==> config.mk <==
export PLATFORM = asap7
export DESIGN_NAME = fifo_param
export DESIGN_NICKNAME = d
export VERILOG_FILES = /design/src/rtl/fifo_param.sv
export SDC_FILE = /design/constraint.sdc
export NUM_CORES = 1
export LEC_CHECK = 0
export BUFFER_PORTS_ARGS = -buffer_cell BUFx2_ASAP7_75t_R
export CAP_MARGIN = 40
export CORE_MARGIN = 0.75
export CORE_UTILIZATION = 35
export CORNER = BC
export DETAILED_ROUTE_END_ITERATION = 7
export MAX_ROUTING_LAYER = M5
export RECOVER_POWER = 50
export SLEW_MARGIN = 0
export SYNTH_ARGS = -nofsm -noshare
export SYNTH_HDL_FRONTEND = slang
export SYNTH_SLANG_ARGS = --single-unit
export TNS_END_PERCENT = 10
==> constraint.sdc <==
# times in ps, capacitances in fF
create_clock -name clk -period 490 [get_ports clk]
set_clock_uncertainty 5 [all_clocks]
set_input_delay 0 -clock clk [delete_from_list [all_inputs] [get_ports clk]]
set_output_delay 0 -clock clk [all_outputs]
set_load 5 [all_outputs]
==> src/rtl/fifo_param.sv <==
// Parametrised single-clock FIFO with registered flags, occupancy count and sticky errors.
// Define FIFO_FWFT_EN for first-word-fall-through reads; default is a registered latency-1 read.
module fifo_param #(
  parameter int WIDTH_DATA = 288,
  parameter int WIDTH_ADR  = 2,
  parameter int AF_LVL     = (2**WIDTH_ADR) - 1,
  parameter int AE_LVL     = 1
) (
  input  logic                  clk,
  input  logic                  rst_n,
  input  logic                  write_en,
  input  logic [WIDTH_DATA-1:0] write_dt,
  input  logic                  read_en,
  output logic [WIDTH_DATA-1:0] read_dt,
  output logic                  read_valid,
  output logic                  full,
  output logic                  empty,
  output logic                  almost_full,
  output logic                  almost_empty,
  output logic [WIDTH_ADR:0]    count,
  output logic                  overflow,
  output logic                  underflow,
  input  logic                  clr_err,
  output logic [WIDTH_ADR-1:0]  d_wadr,
  output logic [WIDTH_ADR-1:0]  d_radr
);

  localparam int            DEPTH   = 2**WIDTH_ADR;
  localparam int            CW      = WIDTH_ADR + 1;
  localparam logic [CW-1:0] DEPTH_C = CW'(DEPTH);
  localparam logic [CW-1:0] AF_C    = CW'(AF_LVL);
  localparam logic [CW-1:0] AE_C    = CW'(AE_LVL);

  logic [WIDTH_DATA-1:0] mem [DEPTH];

  logic [CW-1:0] wptr_q, wptr_d;
  logic [CW-1:0] rptr_q, rptr_d;
  logic [CW-1:0] count_q, count_d;
  logic          full_q, full_d;
  logic          empty_q, empty_d;
  logic          af_q, af_d;
  logic          ae_q, ae_d;
  logic          ovf_q, ovf_d;
  logic          unf_q, unf_d;
  logic          wr_acc, rd_acc;

  // Acceptance uses pre-edge flags only, so a simultaneous pop never frees room for a push at full.
  assign wr_acc = write_en && !full_q;
  assign rd_acc = read_en && !empty_q;

  always_comb begin
    wptr_d  = wptr_q;
    rptr_d  = rptr_q;
    count_d = count_q + CW'(wr_acc) - CW'(rd_acc);
    if (wr_acc) wptr_d = wptr_q + 1'b1;
    if (rd_acc) rptr_d = rptr_q + 1'b1;
    full_d  = (count_d == DEPTH_C);
    empty_d = (count_d == '0);
    af_d    = (count_d >= AF_C);
    ae_d    = (count_d <= AE_C);
    ovf_d   = ovf_q;
    unf_d   = unf_q;
    if (clr_err) begin
      ovf_d = 1'b0;
      unf_d = 1'b0;
    end
    // A new error in the clearing cycle must not be lost.
    if (write_en && full_q) ovf_d = 1'b1;
    if (read_en && empty_q) unf_d = 1'b1;
  end

  always_ff @(posedge clk or negedge rst_n) begin
    if (!rst_n) begin
      wptr_q  <= '0;
      rptr_q  <= '0;
      count_q <= '0;
      full_q  <= 1'b0;
      empty_q <= 1'b1;
      af_q    <= (AF_LVL == 0);
      ae_q    <= 1'b1;
      ovf_q   <= 1'b0;
      unf_q   <= 1'b0;
    end else begin
      wptr_q  <= wptr_d;
      rptr_q  <= rptr_d;
      count_q <= count_d;
      full_q  <= full_d;
      empty_q <= empty_d;
      af_q    <= af_d;
      ae_q    <= ae_d;
      ovf_q   <= ovf_d;
      unf_q   <= unf_d;
    end
  end

  // Storage is deliberately left out of reset; the pointers alone define valid contents.
  always_ff @(posedge clk) begin
    if (wr_acc) mem[wptr_q[WIDTH_ADR-1:0]] <= write_dt;
  end

`ifdef FIFO_FWFT_EN
  assign read_dt    = mem[rptr_q[WIDTH_ADR-1:0]];
  assign read_valid = !empty_q;
`else
  logic [WIDTH_DATA-1:0] rdata_q;
  logic                  rvalid_q;

  always_ff @(posedge clk or negedge rst_n) begin
    if (!rst_n) begin
      rdata_q  <= '0;
      rvalid_q <= 1'b0;
    end else begin
      rvalid_q <= rd_acc;
      if (rd_acc) rdata_q <= mem[rptr_q[WIDTH_ADR-1:0]];
    end
  end

  assign read_dt    = rdata_q;
  assign read_valid = rvalid_q;
`endif

  assign full         = full_q;
  assign empty        = empty_q;
  assign almost_full  = af_q;
  assign almost_empty = ae_q;
  assign count        = count_q;
  assign overflow     = ovf_q;
  assign underflow    = unf_q;
  assign d_wadr       = wptr_q[WIDTH_ADR-1:0];
  assign d_radr       = rptr_q[WIDTH_ADR-1:0];

endmodule

Word-level counts from Yosys, hierarchy flattened --
Memory sizes are Yosys's and may differ from the RTL's. A register that Yosys moved wholly into a read port is not among the register bits. Cells that the tools add are included.
Storage, ports and cells: flip-flop bits (word level) 16, bits in writable memories 1152, input bits 293, memories 1
Cells by class: $add $sub $neg 4, $lt $le $gt $ge 2, equality and inequality tests 1, muxes and demuxes 5, reduce and logical (&&, ||, !) cells 10
Memory list:
- mem | depth 4, bits a word 288, read ports 1, clocked after Yosys merged registers in 1, write ports 1, RTL line 34 | logic [WIDTH_DATA-1:0] mem [DEPTH];
Operators with widths (number):
- $add A3 B1 Y3 const B | 2
- $mux W1 | 5
- $logic_and A1 B1 Y1 | 4
- $reduce_bool A2 Y1 | 2
- $add A3 B1 Y3 | 1
- $eq A3 B3 Y1 const B | 1
- $ge A3 B2 Y1 const B | 1
- $le A3 B1 Y1 const B | 1
- $logic_not A1 Y1 | 3
- $logic_not A3 Y1 | 1
- $sub A3 B1 Y3 | 1

Depth between registers and ports, before layout --
Gate-level depths: netlist of the first run.
depth in word-level cells 5, gate-level depth with buffers 8, gate-level depth less buffers 7

Worst setup path after synthesis of the first run --
OpenSTA, ideal clock, no wires.
kind register -> register, start register empty_q, in the netlist empty, end register empty_q, in the netlist empty, arrival 199.6 ps, data required time 470.4 ps, setup slack 270.7 ps, cell stages (with the launch flop) 9, buffers on the path 1, path through DFFASRHQNx1 -> NAND2x2 -> INVx4 -> BUFx2 -> NAND2x1 -> FAx1 -> INVx1 -> NOR2x1 -> AND2x2
Between the ends: cells in the longest elaborated chain, start to end 4
Ends and longest elaborated chain:
- from (decl) | RTL line 40 | logic empty_q, empty_d;
- from (signal assigned) | RTL line 88 | empty_q <= empty_d;
- $logic_not A1 Y1 | RTL line 49 | assign rd_acc = read_en && !empty_q;
- $logic_and A1 B1 Y1 | RTL line 49
- $sub A3 B1 Y3 | RTL line 54 | count_d = count_q + CW'(wr_acc) - CW'(rd_acc);
- named net count_d[1] | RTL line 38 | logic [CW-1:0] count_q, count_d;
- $logic_not A3 Y1 | RTL line 58 | empty_d = (count_d == '0);
- named net empty_d | RTL line 40
The timed path passes the listed nets, and every way through them passes these cells. A chain may end at the register's enable or synchronous reset.

Worst setup path in the final report of the first run --
start register wptr_q[0], end memory mem[0][109]
RTL lines:
- from (decl) | RTL line 36 | logic [CW-1:0] wptr_q, wptr_d;
- from (signal assigned) | RTL line 84 | wptr_q <= wptr_d;
- to (decl) | RTL line 34
Straight into the memory's write port.

==> results by stage, run 1 <==
Place:
- The pre-CTS setup slack is 164 ps.
- The half-perimeter wire length after detailed placement is 13300 um.
- The port buffer count is 594.
- The routability-driven placement congestion ratio is 0.597.
- The cell count after placement is 7584.

Layout:
- The non-filler instance count after layout is 10500.
- Across the whole layout, storage elements account for 450 um^2.
- The multi-input combinational cells in the finished layout cover a total of 362 um^2.
- The final core utilization is 46.5%.
- Counting the fill cells in the layout gives 11800.
- The number of diodes is 0.
- In the final design database the tool counted 10100 nets.
- The post-route netlist has 47.5% of its cells at a drive strength greater than 1.
- The synthesis-to-finish area growth is 32.5%.

Clocking:
- In this run the post-CTS setup repair buffer count came out at 0.
- TritonCTS built the clock tree.
- The number of sinks handled by clock tree synthesis is 1454.
- The later pin in the worst-skew pair is clocked with a latency of 80 ps.
- The number of hold buffers added after CTS was 1551.
- After clock tree synthesis, the clock-pin slew on the worst setup and hold paths is 14 ps.
- The clock tree root driver cell is BUFx16f.
- The total CTS buffers is 80.
- The clock tree synthesis step divided the H-tree into 3 levels.
- The number of buffers between clock root and the deepest sink is 3.

Routing:
- After detailed routing, the number of remaining DRC violations is 0.
- Wire segments on M3 add up to 11200 um in the final route.
- The detail-routed via count per cell is 6.78.
- The post-detailed-route wirelength per cell is 2.23 um.
- The pre-antenna-repair detailed-routing pass consisted of 4 iterations.
- After detailed routing, the wire length on M2 is 9190 um.
- The detailed-route wire length is 23300 um.
- In the detailed route, the total length drawn on M4 is 2470 um.
- The final antenna-violating net count is 0.
- The final route contains 70900 vias.
- For this block, the initial DRC count from the detailed router was 1354.

Synth:
- The post-synth design cell area is 888 um^2.
- The register bit count reported by yosys is 1454.
- A synthesized cell averages 0.137 um^2.
- By instance count, the leading cell after synthesis is AO21x1.
- The synthesis warning total is 1.
- The count of different cell masters after synthesis is 28.
- In the post-synthesis netlist, the biggest area contributors are DFFHQNx1 (38%), AO21x1 (15%), DFFASRHQNx1 (13%), NOR2x1 (11%), AND2x2 (4.9%).
- Synthesis produced a netlist whose cell count is 6469.
- The share of synthesized area occupied by flip-flops and latches is 50.7%.
- The largest total area in the synthesized netlist belongs to DFFHQNx1.
- The top cell type's share of synthesized area is 37.8%.
- The main flop type after synthesis is DFFHQNx1.
- Sorting the synthesized cells by how often they occur yields AO21x1 (1568), DFFHQNx1 (1152), NOR2x1 (1076).
- Of all flip-flops after synthesis, the portion carrying an async set or reset was 20.8%.

Timing:
- The share of the clock period used by the worst path is 79.9%.
- Measured against its own limit, the worst slew margin works out to -14.2%.
- The transition at the pin with the smallest max-transition slack is 365 ps.
- The final count of hold timing violations came to 0.
- Setup repair after global routing left no endpoint under its margin.
- The setup TNS after final layout is 0 ps.
- The number of setup violations in the final report is 0.
- The final worst setup slack is 98.6 ps.
- For the finished layout, the period the worst path requires is 391 ps.
- The worst-case hold slack is 6.27 ps.
- The max-slew violation total from the final report came to 32.
- Derived from the worst setup path, the maximum achievable clock frequency is 2.55 GHz.

Worst hold path:
- The worst hold path stage count is 8.
- For hold timing, the worst endpoint is mem[2][155]$_DFFE_PP_.
- The worst hold path belongs to the class in -> reg.
- The worst hold path begins at write_dt[155].

Setup path:
- The critical path data arrival time is 459 ps.
- Together, buffers and inverters on the worst path number 2.
- The library cell appearing most often on the critical path is BUFx2.
- The endpoint identified for the worst register-to-register timing path is mem[0][109]$_DFFE_PP_.
- The cell family contributing the most delay on the critical path is simple AND/OR/NAND/NOR gates.
- The kind of start point of the critical path is a flop.
- Counting cells, the worst reg-to-reg path comes to 5.
- The startpoint of the worst-slack reg-to-reg timing path is wptr_q[0]$_DFFE_PN0P_.
- The type of the worst setup path is reg -> reg.
- The worst register-to-register path has a setup slack of 99 ps.
- In this run the worst path has a maximum fanout of 45.
- The slowest stage of the critical path belongs to the cell AND4x1.
- The kind of end point of the critical path is a flop.
- The critical path goes through AND4x1, BUFx2, NOR2x1, AO21x1, BUFx2.
- The worst stage delay on the critical path is 136 ps.
- At the worst endpoint, the required time is 557 ps.

GRT:
- The maximum number of pins on one net before global-route repair is 83.
- The global-route usage over all layers is 12.6%.
- The total global routing overflow is 0.
- The wire length of the first global-routing pass is 33600 um.
- The number of global-route vias before repair came to 60200.

Floorplanning:
- For this design the top-level I/O count stands at 595.
- The starting density of the core is 35.1%.
- The overall die height is 51.9 um.
- The total number of placement rows is 186.
- The chip width is 51.9 um.
- The core region is 2530 um^2.
- The die area is 2690 um^2.

Status:
- The checks that failed: max-slew violations.
- The flow ran to the end, but the final reports show violations.

Power and ir drop:
- Summed over all cells, the static leakage comes to 0.664 uW.
- The largest vdd supply drop is 6860 uV.
- The power density normalized to cell area is 22900 nW/um^2.

Run:
- The count of max-cap constraint violations is 0.
==> flip-flops by register name, indices dropped and copies added, names as in the netlist <==
signal	count
read_valid	1
almost_full	1
mem	1152
almost_empty	1
empty	1
count	3
rptr_q	2
wptr_q	2
read_dt	288
full	1
overflow	1
underflow	1
==> layout make-up <==
type                       count  area share [%]
multi-input combinational   3854            30.8
clock inverter                23           0.362
sequential                  1454            38.3
clock buffer                 127            3.52
timing repair buffer        3472            21.9
tie                          302            1.12
tap                          560            1.39
inverter                     674            2.67
==> per-stage QoR <==
| stage | area, um^2 | total power, uW |
|---|---|---|
| floorplan | 901 | 19700 |
| global placement | 932 | 21100 |
| detailed placement | 933 | 21200 |
| CTS | 1090 | 26200 |
| global route | 1180 | 27700 |
| finish | 1180 | 26900 |
==> worst max-delay path by stage <==
stage          depth (start not counted)  slack (ps)                   from                       end
2_1_floorplan                          8         271        empty$_DFF_PN1_           empty$_DFF_PN1_
3_3_place_gp                           5         170  rptr_q[1]$_DFFE_PN0P_  read_dt[213]$_DFFE_PN0P_
3_5_place_dp                           5         164  rptr_q[1]$_DFFE_PN0P_  read_dt[208]$_DFFE_PN0P_
4_1_cts                                3         142  rptr_q[1]$_DFFE_PN0P_                 d_radr[1]
5_1_grt                                5          81  wptr_q[0]$_DFFE_PN0P_     mem[0][111]$_DFFE_PP_
6_report                               5          99  wptr_q[0]$_DFFE_PN0P_     mem[0][109]$_DFFE_PP_
==> cell families after synthesis <==
| kind of cell | Yosys count | share of synthesized area, % |
|---|---|---|
| buffers and inverters | 1160 | 8.49 |
| xor gates and xnor gates | 7 | 0.126 |
| DFF | 1454 | 50.7 |
| adders and majority gates | 1 | 0.0230 |
| AOI/OAI and AO/OA | 2021 | 22.6 |
| other | 1 | 0.00493 |
| and+or+nand+nor | 1825 | 18.0 |
==> per-layer routing <==
metal  GRT usage, %  share of wire (%)
M2             23.3                 39
M3             19.2                 48
M4             2.97                 11
M5             2.02                1.9
M6                -                  0
M7                -                  0
==> worst min-delay path, stage by stage <==
cell and delay (ps):
BUFx2 11, BUFx2 13, BUFx2 13, BUFx2 12
BUFx2 12, BUFx2 12, BUFx2 15, AO21x1 15
==> placed cells by master (no fill, tap or decap), types with 2 or more instances in the layout <==
master        instances
INVx3                10
TIEHIx1             302
BUFx6f               29
XNOR2x2               7
NAND2x1             163
BUFx16f              13
BUFx3                55
BUFx4f               11
AND2x2              497
AO22x1                2
BUFx12               11
DFFASRHQNx1         302
DFFHQNx1           1152
OA211x2             160
OA222x2             208
AO21x1             1568
BUFx8                 3
CKINVDCx12            4
INVx8                 3
INVx2               120
INVx6                 4
CKINVDCx5p33          3
NOR2x1             1076
INVx1               550
INVx4                 2
BUFx2              3402
OA21x2               81
AND4x1                4
OR3x1                81
NAND2x2               2
BUFx24               75
==> where the power goes <==
| group | internal (uW) | total (uW) | switching, uW |
|---|---|---|---|
| combinational | 6820 | 12600 | 5730 |
| clock | 2530 | 4240 | 1710 |
| sequential | 8600 | 10100 | 1530 |
| total | 18000 | 26900 | 8970 |
No activity file was read; power rests on OpenSTA's default activity.
==> inputs of run 2 (changes only) <==
clock period = 380 ps   (was 490 ps; I/O delays follow)
==> run 2 against run 1 <==
  * The flow now finishes without violations
  * Design area is 0.23% lower
  * Maximum frequency is 11% higher
  * Critical path depth is 1 higher
  * Die area stayed put
  * Global-route usage is 0.091 points higher
  * First-iteration DRC count is 19% higher
  * Setup slack worse by 72 ps
  * Worst hold slack worse by 0.34 ps
  * Critical endpoint is now mem[2][22]$_DFFE_PP_
==> results by stage, run 2 (same netlist as run 1, synthesis figures left out) <==
Timing:
- Setup repair after global routing left no endpoint under its margin.
- The headroom to the max-slew limit was 2.83% (+17 points).
- The final period demand of the worst path is 353 ps (-38.4 ps).
- The final worst setup slack came to 27.0 ps (-71.6 ps).
- The final count of hold timing violations is 0 (unchanged).
- The max-slew violation total from the final report is 0 (-100%).
- The highest achievable clock rate came to 2.83 GHz (+11%).
- The setup TNS after final layout is 0 ps (unchanged).
- The share of the clock period used by the worst path was 92.9% (+13 points).
- The transition at the pin with the smallest max-transition slack is 311 ps (-54.4 ps).
- The number of setup violations in the final report came to 0 (unchanged).

Power and ir drop:
- The clock group share of total power is 15.6% (about the same).
- The internal power summed over all cells is 23100 uW (+29%).
- The total power consumption of the routed design is 34600 uW (+29%).
- The switching power summed over all nets was 11600 uW (+29%).
- The largest vdd supply drop is 8090 uV (+18%).
- The cell leakage power is 0.663 uW (-0.17%).
- The combinational cell fraction of total power is 46.7% (about the same).
- The switching share of total power came to 33.4% (+0.061 points).
- The power density normalized to cell area is 29500 nW/um^2 (+29%).
- The part of the total power dissipated in sequential elements is 37.8% (about the same).

Clocking:
- The number of buffers between clock root and the deepest sink is 3 (unchanged).
- The TritonCTS clock tree is built.
- The H-tree depth reported by CTS is 3 (unchanged).
- The clock slew at the register clock pins of the worst setup and hold paths is 20 ps (+6 ps).
- The number of sinks handled by clock tree synthesis was 1454 (unchanged).
- The cts-stage hold buffer count is 1555 (+0.26%).
- Clock tree synthesis selected as its root buffer the cell BUFx16f.
- The clock network latency to the later pin of the worst-skew pair is 82 ps (+2 ps).
- The number of buffers inserted by post-CTS setup repair is 0 (unchanged).
- The total CTS buffers was 79 (-1.3%).
- The post-CTS resize count is 0.

Routing:
- The final antenna-violating net count is 0 (unchanged).
- The via total after detailed routing is 70900 (-0.056%).
- The detailed-route wire length is 23600 um (+0.96%).
- The DRC violation count after routing was 0 (unchanged).
- The first-pass iteration count of the detailed router is 4 (unchanged).
- The post-detailed-route wirelength per cell is 2.25 um (+1.1%).
- The detailed-routing wirelength on M2 was 9330 um (+1.5%).
- The routed length on M4 is 2280 um (-7.6%).
- The detail-routed via count per cell is 6.78 (about the same).
- The M3 routed wirelength is 11500 um (+1.9%).
- The number of violations reported at the end of detailed-routing iteration 0 is 1613 (+19%).

Layout:
- The number of diodes is 0 (unchanged).
- The area growth from synthesis to layout is 32.1%.
- The top cell types in the final layout, fill and taps aside, are BUFx2 (3372), AO21x1 (1568), DFFHQNx1 (1152).
- The number of flip-flops in the largest register is 1152 (unchanged).
- The most common cell after layout, fill and taps aside is BUFx2.
- The non-filler instance count after layout came to 10500 (-0.096%).
- The final-layout fill cell count is 11900 (+0.70%).
- The summed area of non-filler cells in the final layout is 1170 um^2 (-0.23%).
- The share of cells above drive strength 1 is 47.4% (-0.073 points).
- The number of nets in the final layout came to 10100 (-0.069%).

Floorplanning:
- The die area was 2690 um^2 (unchanged).
- The chip width is 51.9 um (unchanged).
- The overall die height is 51.9 um (unchanged).
- The starting density of the core is 35.1% (unchanged).
- The total number of placement rows was 186 (unchanged).
- The core area is 2530 um^2 (unchanged).
- The top-level I/O count was 595 (unchanged).

Place:
- The cell count after placement came to 7620 (+0.47%).
- The placement-stage cell area is 937 um^2 (+0.37%).
- The pre-CTS setup slack is 78.8 ps (-85.5 ps).
- The half-perimeter wire length after detailed placement is 13800 um (+4.0%).
- The routability-driven placement congestion ratio is 0.597 (about the same).
- The port buffer count is 594 (unchanged).

Worst hold path:
- For hold timing, the worst endpoint is mem[0][248]$_DFFE_PP_.
- The worst hold path belongs to the class in -> reg.
- The worst hold path stage count is 8 (unchanged).
- The worst min-delay path startpoint is write_dt[248].

Setup path:
- The kind of start point of the critical path is a flop.
- The setup slack of the worst register-to-register path came to 27 ps (-72 ps).
- The critical path data arrival time is 419 ps (-39 ps).
- The capture instance of the worst register-to-register path is mem[2][22]$_DFFE_PP_.
- The data required time at the worst endpoint is 446 ps (-111 ps).
- The type of the worst setup path is reg -> reg.
- The number of cells on the worst reg-to-reg path came to 6 (+1).
- The startpoint of the worst-slack reg-to-reg timing path is wptr_q[1]$_DFFE_PN0P_.
- The worst-path maximum fanout is 42 (-6.7%).
- The worst setup path is captured at a flop.

Run:
- The count of max-cap constraint violations came to 0 (unchanged).

GRT:
- The maximum number of pins on one net before global-route repair is 96 (+16%).
- The total global routing overflow came to 0 (unchanged).
- The global-route usage over all layers is 12.7% (+0.091 points).
- The number of global-route vias before repair was 60600 (+0.71%).
- The wire length of the first global-routing pass came to 33900 um (+0.87%).

Status:
- The flow ran to the end, and the final reports show no timing, DRC or antenna violations.
[run 2: stage by stage]
| stage | hold slack [ps] | utilization [%] |
|---|---|---|
| after floorplan | -30.8 | - |
| after global placement | 14.2 | 37.1 |
| after detailed placement | 14.6 | 37.1 |
| after CTS | -87.3 | 43.3 |
| after global routing | -0.938 | 46.4 |
| final | 5.94 | 46.4 |
[run 2: metal layers]
metal | global-route usage [%] | up-vias | share of wire (%)
M1 | - | 27600 | -
M6 | - | 0 | 0
M7 | - | - | 0
M2 | 23.5 | 38700 | 40
M4 | 2.69 | 509 | 9.7
M3 | 19.7 | 4010 | 49
M5 | 1.73 | 0 | 2.1
[run 2: cell type report]
cell class,count,area [um^2],share of cell area (%)
Timing Repair Buffer,3466,256,21.8
Multi-Input combinational cell,3854,362,30.9
Tap cell,560,16.3,1.39
Clock inverter,22,2.90,0.247
Sequential cell,1454,450,38.4
Inverter,674,31.4,2.68
Tie cell,302,13.2,1.13
Clock buffer,124,41.1,3.51
[run 2: worst max path at each step]
stage | startpoint | end | slack, ps | cells past startpoint
finish | wptr_q[1]$_DFFE_PN0P_ | mem[2][22]$_DFFE_PP_ | 27 | 6
global route | wptr_q[1]$_DFFE_PN0P_ | mem[2][161]$_DFFE_PP_ | 21 | 7
CTS | rptr_q[1]$_DFFE_PN0P_ | read_dt[0]$_DFFE_PN0P_ | 74 | 5
detailed placement | rptr_q[1]$_DFFE_PN0P_ | read_dt[0]$_DFFE_PN0P_ | 79 | 5
global placement | rptr_q[1]$_DFFE_PN0P_ | read_dt[3]$_DFFE_PN0P_ | 85 | 5
floorplan | empty$_DFF_PN1_ | empty$_DFF_PN1_ | 161 | 8
[run 2: power by group through the flow]
stage	logic (uW)	registers, uW	clock network (uW)
2_1_floorplan	12500	13000	0
3_3_place_gp	14100	13200	0
3_5_place_dp	14200	13200	0
4_1_cts	15300	13100	5450
5_1_grt	16800	13200	5610
6_report	16200	13100	5400
[run 2: worst max-delay path, stage by stage, from the launching register on]
cell and delay [ps]:
DFFASRHQNx1 56, INVx3 11, AND4x1 93, BUFx2 78, NOR2x1 22, AO21x1 20
BUFx2 14
==> inputs of run 3 (changes only) <==
--- a/config.mk
+++ b/config.mk
@@ -8,5 +8,5 @@
 export BUFFER_PORTS_ARGS = -buffer_cell BUFx2_ASAP7_75t_R
 export CAP_MARGIN = 40
-export CORE_MARGIN = 0.75
+export CORE_MARGIN = 1
 export CORE_UTILIZATION = 35
 export CORNER = BC
==> constraint.sdc (replaced) <==
# times in ps, capacitances in fF
create_clock -name clk -period 380 [get_ports clk]
set_clock_uncertainty 5 [all_clocks]
set_input_delay 38 -clock clk [delete_from_list [all_inputs] [get_ports clk]]
set_output_delay 38 -clock clk [all_outputs]
set_load 5 [all_outputs]
==> run 3 against run 2 <==
  * The flow now finishes with violations (max-slew violations)
  * Die area rose by 1.9%
  * Clock-buffer cell count shrank 5
  * Critical endpoint is now read_dt[65]$_DFFE_PN0P_
  * Setup slack better by 5.1 ps
  * Non-clock buffer count shrank 1065
  * Routed wire length shrank 6.8%
  * Design area is 6.5% lower
  * Register-to-register slack better by 5 ps
  * Sequential share of layout area grew 2.7 points
  * Clock power is essentially flat
  * First-iteration DRC count is 6.3% lower
  * Sequential cell count stayed put
  * Highest routed layer unchanged
  * Core utilization is 3.0 points lower
==> results by stage, run 3 (same netlist as run 1, synthesis figures left out) <==
Routing:
- The detailed-route wire length is 22000 um (-6.8%).
- The DRC violation count after routing is 0 (unchanged).
- The detail-routed via count per cell is 6.91 (+2.0%).
- The first-pass iteration count of the detailed router is 4 (unchanged).
- The via total after detailed routing is 64900 (-8.4%).
- The post-detailed-route wirelength per cell came to 2.34 um (+3.8%).
- The number of violations reported at the end of detailed-routing iteration 0 is 1512 (-6.3%).
- The final antenna-violating net count is 0 (unchanged).

Place:
- The routability-driven placement congestion ratio came to 0.606 (+1.4%).
- The pre-CTS setup slack is 64.9 ps (-13.9 ps).
- The half-perimeter wire length after detailed placement came to 13700 um (-1.1%).
- The port buffer count is 594 (unchanged).
- The placement-stage cell area is 937 um^2 (about the same).

Setup path:
- The buffering stage count on the worst path with inverters included is 3 (unchanged).
- By startpoint and endpoint, the worst setup path is classified as reg -> reg.
- The data required time at the worst endpoint is 436 ps (-10 ps).
- The worst stage delay on the critical path is 106 ps (+13 ps).
- The startpoint of the worst-slack reg-to-reg timing path is rptr_q[1]$_DFFE_PN0P_.
- Tracing the worst setup path back leads to its startpoint at rptr_q[1]$_DFFE_PN0P_.
- The critical path goes through BUFx2, BUFx2, AND2x2, AO21x1, OA222x2, INVx2.
- The critical path data arrival time was 404 ps (-15 ps).
- The cell with the largest stage delay on the worst path is BUFx2.
- The library cell appearing most often on the critical path is BUFx2.
- The cell family contributing the most delay on the critical path is buffers and inverters.
- STA classifies the critical path endpoint as a flop.
- STA classifies the critical path startpoint as a flop.
- The worst-path maximum fanout is 96 (+130%).

Run:
- The count of max-cap constraint violations is 0 (unchanged).

Clocking:
- The total CTS buffers was 79 (unchanged).
- TritonCTS built the clock tree.
- The number of buffers between clock root and the deepest sink is 3 (unchanged).
- The clock slew at the register clock pins of the worst setup and hold paths is 14 ps (-6 ps).
- The clock network latency to the later pin of the worst-skew pair came to 82 ps (about the same).
- The number of buffers inserted by post-CTS setup repair is 0 (unchanged).
- CTS placed an instance of BUFx16f at the clock tree root.
- The number of sinks handled by clock tree synthesis came to 1454 (unchanged).
- The H-tree depth reported by CTS is 3 (unchanged).

Floorplanning:
- The chip width is 52.4 um (+0.96%).
- The die area came to 2740 um^2 (+1.9%).
- The starting density of the core came to 35.1% (unchanged).
- The core area is 2530 um^2 (unchanged).
- The top-level I/O count is 595 (unchanged).
- The total number of placement rows is 186 (unchanged).
- The overall die height is 52.4 um (+0.96%).

Timing:
- The transition at the pin with the smallest max-transition slack is 352 ps (+40.8 ps).
- Setup repair after global routing left no endpoint under its margin.
- The share of the clock period used by the worst path is 91.5% (-1.3 points).
- The max-slew violation total from the final report is 48 (+48).
- The final worst setup slack was 32.1 ps (+5.10 ps).
- The highest achievable clock rate was 2.87 GHz (+1.5%).
- The headroom to the max-slew limit was -9.93% (-13 points).
- The final period demand of the worst path is 348 ps (-5.10 ps).
- The number of setup violations in the final report is 0 (unchanged).
- The setup TNS after final layout was 0 ps (unchanged).
- The final count of hold timing violations is 0 (unchanged).

GRT:
- The global-route usage over all layers is 12.2% (-0.52 points).
- The total global routing overflow is 0 (unchanged).
- The number of global-route vias before repair is 59500 (-1.8%).
- The wire length of the first global-routing pass is 32900 um (-2.8%).
- The maximum number of pins on one net before global-route repair came to 97 (+1.0%).

Power and ir drop:
- The largest vdd supply drop is 9330 uV (+15%).
- The cell leakage power is 0.618 uW (-6.8%).
- The power density normalized to cell area is 30700 nW/um^2 (+4.2%).

Layout:
- The final-layout fill cell count is 12200 (+2.3%).
- The number of diodes was 0 (unchanged).
- The number of flip-flops in the largest register is 1152 (unchanged).
- The area of combinational cells with multiple inputs is 362 um^2 (about the same).
- The summed area of non-filler cells in the final layout is 1100 um^2 (-6.5%).
- The number of nets in the final layout is 9060 (-11%).
- Leaving out fill and tap cells, the most frequent cell in the layout is BUFx2.
- The share of cells above drive strength 1 came to 41.1% (-6.3 points).
- The area taken by flip-flops and latches is 450 um^2 (unchanged).
- The synthesis-to-finish area growth is 23.5%.
- The library cells used most frequently in the layout, excluding fill and tap cells, are BUFx2 (2316), AO21x1 (1568), DFFHQNx1 (1152).

Worst hold path:
- The worst hold path begins at write_dt[135].
- The tightest min-delay check is of the in -> reg type.

Status:
- The checks that failed: max-slew violations.
- The run finished, with violations left.
## run 3: per-stage QoR
step	hold slack [ps]	util, %	total power [uW]	instances
after floorplan	7.21	-	25400	6770
after global placement	38.6	37.0	27300	7608
final	7.96	43.4	33700	9392
after CTS	-46.5	43.3	33700	9310
after detailed placement	35.6	37.1	27400	7609
after global routing	-0.301	43.4	34800	9392
## run 3: worst register-to-register path, delay by kind of cell (launching register included)
kind | cells | stage delay (ps)
simple gates | 1 | 87
flops | 1 | 44
compound gates | 2 | 41
buf+inv | 3 | 150
## run 3: worst paths after layout
check	to	slack, ps	cells after the start
worst max-delay path	read_dt[65]$_DFFE_PN0P_	32	6
max in group asynchronous	empty$_DFF_PN1_	201	6
worst max register to register	read_dt[65]$_DFFE_PN0P_	32	6
worst min-delay path	mem[3][135]$_DFFE_PP_	8	5
min in group asynchronous	read_dt[111]$_DFFE_PN0P_	38	5
worst min register to register	mem[3][26]$_DFFE_PP_	40	2
## run 3: cell type report
class | count | share of cell area, %
Timing Repair Buffer | 2401 | 16.3
Multi-Input combinational cell | 3854 | 33.0
Clock inverter | 28 | 0.324
Sequential cell | 1454 | 41.1
Inverter | 674 | 2.86
Tap cell | 560 | 1.49
Clock buffer | 119 | 3.70
Tie cell | 302 | 1.20
## run 3: report_power, final
part	switching (uW)	total [uW]	internal, uW
registers	1940	13000	11100
clock network	2170	5380	3210
logic	7130	15300	8190
## run 3: what timing repair did
item	CTS	global route
resized for setup	0	0
hold buffers	1554	81
endpoints found under the hold margin	1249	96
## run 3: metal layers
metal	GRT usage, %	vias up	wire length, um
M2	23.3	35600	9070
M3	18.5	3347	10200
M4	2.42	469	2120
M1	-	25500	-
M5	1.53	0	569
M7	-	-	0
M6	-	0	0
